**config.mk**
```make
export PLATFORM = asap7
export DESIGN_NAME = rtc_timekeeper
export DESIGN_NICKNAME = d
export VERILOG_FILES = /design/src/rtl/rtc_timekeeper.sv
export SDC_FILE = /design/constraint.sdc
export NUM_CORES = 1
export LEC_CHECK = 0
export ABC_AREA = 0
export BUFFER_PORTS_ARGS = -buffer_cell BUFx4_ASAP7_75t_R
export CORE_ASPECT_RATIO = 1.4
export CORE_MARGIN = 0.5
export CORE_UTILIZATION = 30
export CORNER = BC
export CTS_BUF_LIST = BUFx16f_ASAP7_75t_R
export DETAILED_ROUTE_END_ITERATION = 7
export PLACE_DENSITY = 0.6
export SKIP_CTS_REPAIR_TIMING = 1
export SLEW_MARGIN = 20
export SYNTH_ARGS = -nofsm -noshare
export SYNTH_HDL_FRONTEND = slang
export SYNTH_SLANG_ARGS = --single-unit
export TNS_END_PERCENT = 100
```
**constraint.sdc**
```tcl
# times in ps, capacitances in fF
create_clock -name Clk -period 400 [get_ports Clk]
set_input_delay 40 -clock Clk [delete_from_list [all_inputs] [get_ports Clk]]
set_output_delay 40 -clock Clk [all_outputs]
set_load 1 [all_outputs]
```
**src/rtl/rtc_timekeeper.sv**
```systemverilog
// Real-time clock core: derives a 1 s tick from the system clock and keeps hh:mm:ss,
// with handshaked time load, programmable alarm and a 12/24-hour display view.
module rtc_timekeeper #(
    parameter int CLK_HZ = 50_000_000
) (
    input  logic       Clk,
    input  logic       reset_n,
    input  logic       en,
    input  logic       mode_12h,
    input  logic       load_valid,
    output logic       load_ready,
    input  logic [5:0] load_sec,
    input  logic [5:0] load_min,
    input  logic [4:0] load_hr,
    output logic       load_err,
    input  logic       alarm_wr,
    input  logic [5:0] alarm_min,
    input  logic [4:0] alarm_hr,
    input  logic       alarm_en,
    output logic [5:0] seconds,
    output logic [5:0] minutes,
    output logic [4:0] hours,
    output logic [4:0] disp_hours,
    output logic       pm,
    output logic       tick_1s,
    output logic       day_wrap,
    output logic       alarm_hit
);
    localparam int             PW        = $clog2(CLK_HZ);
    localparam logic [PW-1:0]  PRESC_MAX = PW'(CLK_HZ - 1);

    typedef enum logic {IDLE, BUSY} state_t;

    state_t        state_q, state_d;
    logic [PW-1:0] presc;
    logic [5:0]    alm_min_r;
    logic [4:0]    alm_hr_r;
    logic [5:0]    sec_nx, min_nx;
    logic [4:0]    hr_nx;
    logic          wrap_nx;
    logic          tick, load_acc, load_legal, load_ok, load_bad, alm_legal;

    assign tick       = en && (presc == PRESC_MAX);
    assign load_ready = (state_q == IDLE);
    assign load_acc   = load_valid && load_ready;
    assign load_legal = (load_sec <= 6'd59) && (load_min <= 6'd59) && (load_hr <= 5'd23);
    assign load_ok    = load_acc && load_legal;
    assign load_bad   = load_acc && !load_legal;
    assign alm_legal  = (alarm_min <= 6'd59) && (alarm_hr <= 5'd23);

    // BUSY only exists to hold load_ready low for the cycle after an accept
    always_ff @(posedge Clk or negedge reset_n) begin
        if (!reset_n) state_q <= IDLE;
        else          state_q <= state_d;
    end

    always_comb begin
        state_d = state_q;
        case (state_q)
            IDLE:    if (load_valid) state_d = BUSY;
            BUSY:    state_d = IDLE;
            default: state_d = IDLE;
        endcase
    end

    always_comb begin
        sec_nx  = seconds + 6'd1;
        min_nx  = minutes;
        hr_nx   = hours;
        wrap_nx = 1'b0;
        if (seconds == 6'd59) begin
            sec_nx = 6'd0;
            min_nx = minutes + 6'd1;
            if (minutes == 6'd59) begin
                min_nx = 6'd0;
                hr_nx  = hours + 5'd1;
                if (hours == 5'd23) begin
                    hr_nx   = 5'd0;
                    wrap_nx = 1'b1;
                end
            end
        end
    end

    // A legal load pre-empts a coincident tick; an illegal one lets it through
    always_ff @(posedge Clk or negedge reset_n) begin
        if (!reset_n) begin
            presc     <= '0;
            seconds   <= '0;
            minutes   <= '0;
            hours     <= '0;
            tick_1s   <= 1'b0;
            day_wrap  <= 1'b0;
            alarm_hit <= 1'b0;
            load_err  <= 1'b0;
            alm_min_r <= '0;
            alm_hr_r  <= '0;
        end else begin
            tick_1s   <= 1'b0;
            day_wrap  <= 1'b0;
            alarm_hit <= 1'b0;
            load_err  <= load_bad;
            if (load_ok) begin
                seconds <= load_sec;
                minutes <= load_min;
                hours   <= load_hr;
                presc   <= '0;
            end else if (tick) begin
                seconds   <= sec_nx;
                minutes   <= min_nx;
                hours     <= hr_nx;
                presc     <= '0;
                tick_1s   <= 1'b1;
                day_wrap  <= wrap_nx;
                alarm_hit <= alarm_en && (sec_nx == 6'd0) &&
                             (min_nx == alm_min_r) && (hr_nx == alm_hr_r);
            end else if (en) begin
                presc <= presc + PW'(1);
            end
            if (alarm_wr && alm_legal) begin
                alm_min_r <= alarm_min;
                alm_hr_r  <= alarm_hr;
            end
        end
    end

    always_comb begin
        disp_hours = hours;
        if (mode_12h) begin
            if (hours == 5'd0)       disp_hours = 5'd12;
            else if (hours > 5'd12)  disp_hours = hours - 5'd12;
        end
    end

    assign pm = (hours >= 5'd12);

endmodule

```
==> results of run 1 <==
==> power breakdown <==
group,switching [mW],internal (mW)
Combinational,0.0814,0.117
Clock,0.107,0.208
Sequential,0.0403,0.189
==> cell type report <==
class | instances | share of cell area
Sequential cell | 59 | 0.321
Tap cell | 118 | 0.0494
Tie cell | 59 | 0.0370
Timing Repair Buffer | 63 | 0.0920
Clock inverter | 6 | 0.00502
Inverter | 37 | 0.0232
Clock buffer | 9 | 0.0414
Multi-Input combinational cell | 284 | 0.431
==> synth_stat cells (3+ instances only) <==
master	count	area share
NAND2x1_ASAP7_75t_R	24	0.038
OA21x2_ASAP7_75t_R	27	0.049
BUFx2_ASAP7_75t_R	17	0.022
AND2x2_ASAP7_75t_R	22	0.035
OR3x1_ASAP7_75t_R	24	0.038
DFFASRHQNx1_ASAP7_75t_R	59	0.40
AOI21x1_ASAP7_75t_R	5	0.010
OAI21x1_ASAP7_75t_R	14	0.029
AOI211x1_ASAP7_75t_R	3	0.0094
OR4x1_ASAP7_75t_R	14	0.026
OR2x2_ASAP7_75t_R	13	0.020
AND3x1_ASAP7_75t_R	19	0.030
INVx1_ASAP7_75t_R	37	0.029
XOR2x2_ASAP7_75t_R	13	0.037
NOR2x1_ASAP7_75t_R	20	0.031
AO21x1_ASAP7_75t_R	30	0.047
XNOR2x2_ASAP7_75t_R	13	0.037
AND5x1_ASAP7_75t_R	4	0.0084
OR5x1_ASAP7_75t_R	7	0.015
BUFx6f_ASAP7_75t_R	3	0.0078
OA211x2_ASAP7_75t_R	8	0.017
AND4x1_ASAP7_75t_R	10	0.018
==> critical path: stages (launching register included) <==
cell	delay (ps)
DFFASRHQNx1_ASAP7_75t_R	58
OR5x1_ASAP7_75t_R	50
OR3x1_ASAP7_75t_R	45
OR3x1_ASAP7_75t_R	47
XNOR2x1_ASAP7_75t_R	15
OA211x2_ASAP7_75t_R	21
AND4x2_ASAP7_75t_R	24
AND5x2_ASAP7_75t_R	29
==> kinds of logic after synthesis <==
logic type	count (synthesis)
DFF	59
buffers and inverters	57
AOI/OAI and AO/OA	92
other	1
xor gates and xnor gates	28
and+or+nand+nor	164
==> through the flow <==
step,instances,cell area (sq um),power [mW]
finish,635,69.7,0.743
global route,635,69.7,0.762
CTS,635,69.7,0.746
detailed placement,620,66.5,0.430
global placement,620,66.5,0.428
floorplan,459,58.3,0.371
==> state kept, by name, summed over array words and instances (netlist names), 5 cells and up <==
signal     cells
alm_hr_r       5
alm_min_r      6
hours          5
minutes        6
presc         26
seconds        6
==> metal layers <==
layer | vias to the layer above | track usage
M1 | 1555 | -
M2 | 2283 | 0.150
M3 | 206 | 0.160
M4 | 48 | 0.0194
M5 | 0 | 0.0227
M6 | 0 | 0
M7 | - | 0
==> final timing paths <==
kind | from | to
max reg2reg | seconds[3] | alarm_hit
min reg2reg | presc[11] | presc[11]
min | load_hr[1] | hours[1]
max | seconds[3] | alarm_hit
min in group asynchronous | reset_n | hours[0]
max in group asynchronous | reset_n | presc[19]
==> impl_summary.log, run 1 <==
[metrics] area share of fa/ha/maj cells after synthesis: 0
[metrics] proportion of synthesized chip area in sequential cells: 0.401
[metrics] H-Tree Depth: 3
[metrics] WP data arrival: roughly 330 ps
[metrics] number of warnings reported in the yosys synthesis log: 1
[metrics] Iter 0 DRT Violations: roughly 170
[metrics] routed wl M4: around 72 um
[metrics] endpoint required time on the critical path: 421 ps
[metrics] fraction of the cycle the final worst path needs: 0.768
[metrics] share of cells above drive strength 1: 0.342
[metrics] worst hold path cell count: 2
[metrics] Die Span Y: around 17 um
[metrics] vias per cell: 6.44
[metrics] Final Wtd Congestion: 0.560
[metrics] Post-Place Setup Slack: between 90 and 100 ps
[metrics] final number of setup-violating endpoints: 0
[metrics] Most used DFF post-synth: DFFASRHQNx1_ASAP7_75t_R
[metrics] number of slew-limit violations in the final report: 0
[metrics] number of distinct library cells after synthesis: 35
[metrics] M3 wire length: 678 um
[metrics] top sig layer: M5
[metrics] main combinational cell family by area after synthesis: simple AND/OR/NAND/NOR gates
[metrics] grt total ovfl: 0
[metrics] final hold viol count: 0
[metrics] crit-path max FO: 7
[metrics] DRT M2 WL: approximately 440 um
[metrics] initial cell density of the core: 0.306
[metrics] worst rel slew slack: 0.609
[metrics] synthesized instance count: ~400
[metrics] Worst-Skew Late Latency: roughly 37 ps
[metrics] ports placed on the boundary: between 60 and 70
[metrics] cell leakage power: roughly 36 nW
[metrics] worst-margin pin slew: 125 ps
[metrics] width of the die: about 13 um
[metrics] Final ANT Viol Nets: 0
[metrics] async set-reset flop share out of synthesis: 1.00
[metrics] total inserted antenna cells: 0
[metrics] Core Footprint: ~180 sq um
[metrics] simple-gate portion of the synthesized area: 0.281
[metrics] clock buffers created by TritonCTS: 9
[metrics] kind of critical path: flip-flop to flip-flop
[metrics] top library cells by usage in the layout, fill and taps aside: BUFx4_ASAP7_75t_R (62), DFFASRHQNx1_ASAP7_75t_R (59), TIEHIx1_ASAP7_75t_R (59)
[metrics] routed length per placed instance: just under 2 um
[metrics] mean instance size in the synthesized netlist: 0.139 sq um
[metrics] minimum setup slack in the final design: about 93 ps
[metrics] Max IR drop VDD: about 3600 uV
[metrics] footprint of the flip-flops and latches: approximately 22 sq um
[metrics] Post-Synthesis Cell Area: between 50 and 60 sq um
[metrics] number of global-route vias before repair: 3973
[metrics] Final #Nets: ~550
[metrics] Min Hold Slack: around 22 ps
[metrics] multi-input combinational cell area: between 30 and 40 sq um
[metrics] worst min-delay path class: input port to flip-flop
[metrics] clock-pin slew on the worst setup and hold paths: around 8.7 ps
[metrics] Post-DP HPWL: about 930 um
[metrics] post-detailed-route DRC marker count: 0
[metrics] Layout Area Growth over Synthesis: 25.0%
[metrics] xor/xnor share of the synthesized area: 0.0811
[metrics] Port Buffer Count: 62
[metrics] register bit count reported by yosys: between 50 and 60
[metrics] count of maximum capacitance violations: 0
[metrics] result of the run: finished, final reports clean
[metrics] shortest period the worst path allows: a little over 300 ps
[metrics] final wirelength: 1.23 mm
[metrics] timing-limited maximum frequency: 3250 MHz
[metrics] number of iterations in the first detailed-routing pass: 3
[metrics] most common cell after layout, fill and taps aside: BUFx4_ASAP7_75t_R
[metrics] Final Util: 0.382
[metrics] TritonCTS clock tree: done
[metrics] all-layer global routing usage: 0.0726
[metrics] largest net degree at the start of global routing: 60
[metrics] worst clock skew: roughly 3.4 ps
[metrics] master cell of the clock root buffer: BUFx16f_ASAP7_75t_R
[metrics] Register-to-Register Path Depth: 7
[metrics] nature of the critical path endpoint: flip-flop
[metrics] TritonCTS sink count: between 50 and 60
[metrics] cell row count: 59
[metrics] count of vias placed by the detailed router: 4092
[metrics] setup tns final: 0 ps
[metrics] setup repair after global routing missed its margin: no
[metrics] Die Outline Area: roughly 210 sq um
[metrics] buffers from clock root to sink, at most: 2
[metrics] fillcell total: between 900 and 1000
[metrics] total power divided by cell area: 10700 mW/mm^2
[metrics] complex-gate fraction of the synthesized area: 0.177
[metrics] worst setup slack for register-to-register paths: just over 90 ps
[metrics] wire length of the first global-routing pass: roughly 1.9 mm
[metrics] type of element launching the critical path: flip-flop
(Power assumes the default switching activity.)
==> inputs of run 2 (changes only) <==
- PLACE_DENSITY: 0.6 -> 0.62
- clock period: 400 -> 255 ps (I/O delays scaled with it)
==> impl_summary.log, run 2 (synthesized netlist as in run 1, its figures left out) <==
[metrics] Final ANT Viol Nets: 0 (unchanged)
[metrics] fraction of the cycle the final worst path needs: 0.987 (was 0.768)
[metrics] setup tns final: 0 ps (unchanged)
[metrics] Post-DP HPWL: 1.02 mm (was 930 um)
[metrics] Critical R2R Capture: alarm_hit (unchanged)
[metrics] clock-pin slew on the worst setup and hold paths: 9 ps (about the same)
[metrics] cell leakage power: 41.1 nW (was 35.9 nW)
[metrics] final wirelength: 1.29 mm (was 1.23 mm)
[metrics] Port Buffer Count: 62 (unchanged)
[metrics] end of the critical path: alarm_hit (unchanged)
[metrics] total power divided by cell area: 16600 mW/mm^2 (was 10700 mW/mm^2)
[metrics] Largest register FFs: 26 (unchanged)
[metrics] Core Footprint: 182 sq um (unchanged)
[metrics] count of vias placed by the detailed router: 4333 (was 4092)
[metrics] largest net degree at the start of global routing: 60 (unchanged)
[metrics] Final Wtd Congestion: 0.512 (was 0.560)
[metrics] ports placed on the boundary: 63 (unchanged)
[metrics] Die Outline Area: 214 sq um (unchanged)
[metrics] multi-input combinational cell area: 30.1 sq um (was 30.0 sq um)
[metrics] endpoint required time on the critical path: 277 ps (was 421 ps)
[metrics] Min Hold Slack: 2.33 ps (was 21.7 ps)
[metrics] worst rel slew slack: 0.598 (was 0.609)
[metrics] initial cell density of the core: 0.306 (unchanged)
[metrics] minimum setup slack in the final design: 3.36 ps (was 92.8 ps)
[metrics] nature of the critical path endpoint: flip-flop (unchanged)
[metrics] crit-path max FO: 6 (was 7)
[metrics] final number of setup-violating endpoints: 0 (unchanged)
[metrics] Worst-Skew Late Latency: 38 ps (was 37 ps)
[metrics] depth of the critical timing path with buffers and inverters included: 8 (was 7)
[metrics] Post-Place Setup Slack: 5.49 ps (was 98.9 ps)
[metrics] Die Span Y: 17.1 um (unchanged)
[metrics] master cell of the clock root buffer: BUFx16f_ASAP7_75t_R (unchanged)
[metrics] number of global-route vias before repair: 4127 (was 3973)
[metrics] worst setup slack for register-to-register paths: 3 ps (was 93 ps)
[metrics] fillcell total: 903 (was 908)
[metrics] shortest period the worst path allows: 252 ps (was 307 ps)
[metrics] Iter 0 DRT Violations: 88 (was 166)
[metrics] share of cells above drive strength 1: 0.398 (was 0.342)
[metrics] total inserted antenna cells: 0 (unchanged)
[metrics] Layout Area Growth over Synthesis: 32.3% (was 25.0%)
[metrics] buffers from clock root to sink, at most: 2 (unchanged)
[metrics] H-Tree Depth: 3 (unchanged)
[metrics] clock buffers created by TritonCTS: 9 (unchanged)
[metrics] routed length per placed instance: 1.90 um (was 1.94 um)
[metrics] CP top delay family: simple AND/OR/NAND/NOR gates (unchanged)
[metrics] TritonCTS clock tree: done (unchanged)
[metrics] vias per cell: 6.39 (was 6.44)
[metrics] Final #Nets: 590 (was 548)
[metrics] reg-to-reg startpoint: seconds[5] (was seconds[3])
[metrics] result of the run: finished, final reports clean (unchanged)
[metrics] all-layer global routing usage: 0.0747 (was 0.0726)
[metrics] Register-to-Register Path Depth: 8 (was 7)
[metrics] number of iterations in the first detailed-routing pass: 4 (was 3)
[metrics] launching instance or port of the critical path: seconds[5] (was seconds[3])
[metrics] register with the most flip-flops: presc (unchanged)
[metrics] worst min-delay path class: input port to asynchronous set/reset pin (was input port to flip-flop)
[metrics] slowest stage delay, CP: 42 ps (was 58 ps)
[metrics] final hold viol count: 0 (unchanged)
[metrics] worst clock skew: 3.43 ps (was 3.36 ps)
[metrics] TritonCTS sink count: 59 (unchanged)
[metrics] cell row count: 59 (unchanged)
[metrics] grt total ovfl: 0 (unchanged)
[metrics] worst-margin pin slew: 129 ps (was 125 ps)
[metrics] type of element launching the critical path: flip-flop (unchanged)
[metrics] number of slew-limit violations in the final report: 0 (unchanged)
[metrics] width of the die: 12.5 um (unchanged)
[metrics] timing-limited maximum frequency: 3970 MHz (was 3250 MHz)
[metrics] footprint of the flip-flops and latches: 22.4 sq um (unchanged)
[metrics] setup repair after global routing missed its margin: yes (was no)
[metrics] CP max stage cell: OR5x1_ASAP7_75t_R (was DFFASRHQNx1_ASAP7_75t_R)
[metrics] kind of critical path: flip-flop to flip-flop (unchanged)
[metrics] top library cells by usage in the layout, fill and taps aside: BUFx4_ASAP7_75t_R (62), DFFASRHQNx1_ASAP7_75t_R (59), TIEHIx1_ASAP7_75t_R (59) (unchanged)
[metrics] most common cell after layout, fill and taps aside: BUFx4_ASAP7_75t_R (unchanged)
[metrics] Max IR drop VDD: 4510 uV (was 3600 uV)
[metrics] wire length of the first global-routing pass: 1.98 mm (was 1.95 mm)
[metrics] cell count after placement: 660 (was 620)
[metrics] post-detailed-route DRC marker count: 0 (unchanged)
[metrics] Buf/Inv on CP: 1 (was 0)
[metrics] CP cell instances: OR5x1 > OR3x1 > BUFx6f > NOR3x2 > XNOR2x2 > OA211x2 > AND4x2 > AND5x2 (was OR5x1 > OR3x1 > OR3x1 > XNOR2x1 > OA211x2 > AND4x2 > AND5x2)
[metrics] sum of internal, switching and leakage power: 1.23 mW (was 743 uW)
[metrics] Final Instance Count excl. Fillers: 678 (was 635)
[metrics] WP data arrival: 274 ps (was 328 ps)
[metrics] count of maximum capacitance violations: 0 (unchanged)
-- run 2: power breakdown --
part | internal (mW) | switching, mW | leakage, nW
registers | 0.296 | 0.0330 | 6.48
logic | 0.213 | 0.165 | 31.3
clock network | 0.333 | 0.187 | 3.31
total | 0.842 | 0.385 | 41.1
-- run 2: worst reg2reg max path: cells and delay by family (launching register included) --
| family | cells | stage delay, ps |
|---|---|---|
| AO/OA/AOI/OAI | 1 | 18 |
| XOR/XNOR | 1 | 25 |
| flip-flops | 1 | 42 |
| buffers and inverters | 1 | 18 |
| AND/OR/NAND/NOR | 5 | 133 |
-- run 2: worst min-delay path by stage --
| stage | cells past startpoint | end | from |
|---|---|---|---|
| detailed placement | 2 | hours[1] | load_hr[1] |
| finish | 1 | presc[2] | reset_n |
| CTS | 1 | presc[2] | reset_n |
| global route | 1 | presc[2] | reset_n |
| global placement | 2 | hours[1] | load_hr[1] |
| floorplan | 0 | alarm_hit | reset_n |
-- run 2: final cells by class --
type	instances	area share
timing repair buffer	105	0.138
sequential	59	0.303
tie	59	0.0350
clock buffer	9	0.0391
inverter	37	0.0219
tap	118	0.0466
multi-input combinational	284	0.408
clock inverter	7	0.00731
-- run 2: per-layer routing --
| metal | vias to the layer above | routed length (um) | track usage |
|---|---|---|---|
| M1 | 1640 | - | - |
| M2 | 2430 | 431 | 0.142 |
| M3 | 214 | 739 | 0.174 |
| M4 | 49 | 76 | 0.0189 |
| M5 | 0 | 43 | 0.0248 |
| M6 | 0 | 0 | 0 |
| M7 | - | 0 | 0 |
-- run 2: stage by stage --
step	util	instance area [sq um]
final	0.404	73.8
after global routing	0.404	73.8
after CTS	0.403	73.6
after detailed placement	0.385	70.1
after global placement	0.385	70.1
after floorplan	-	58.3
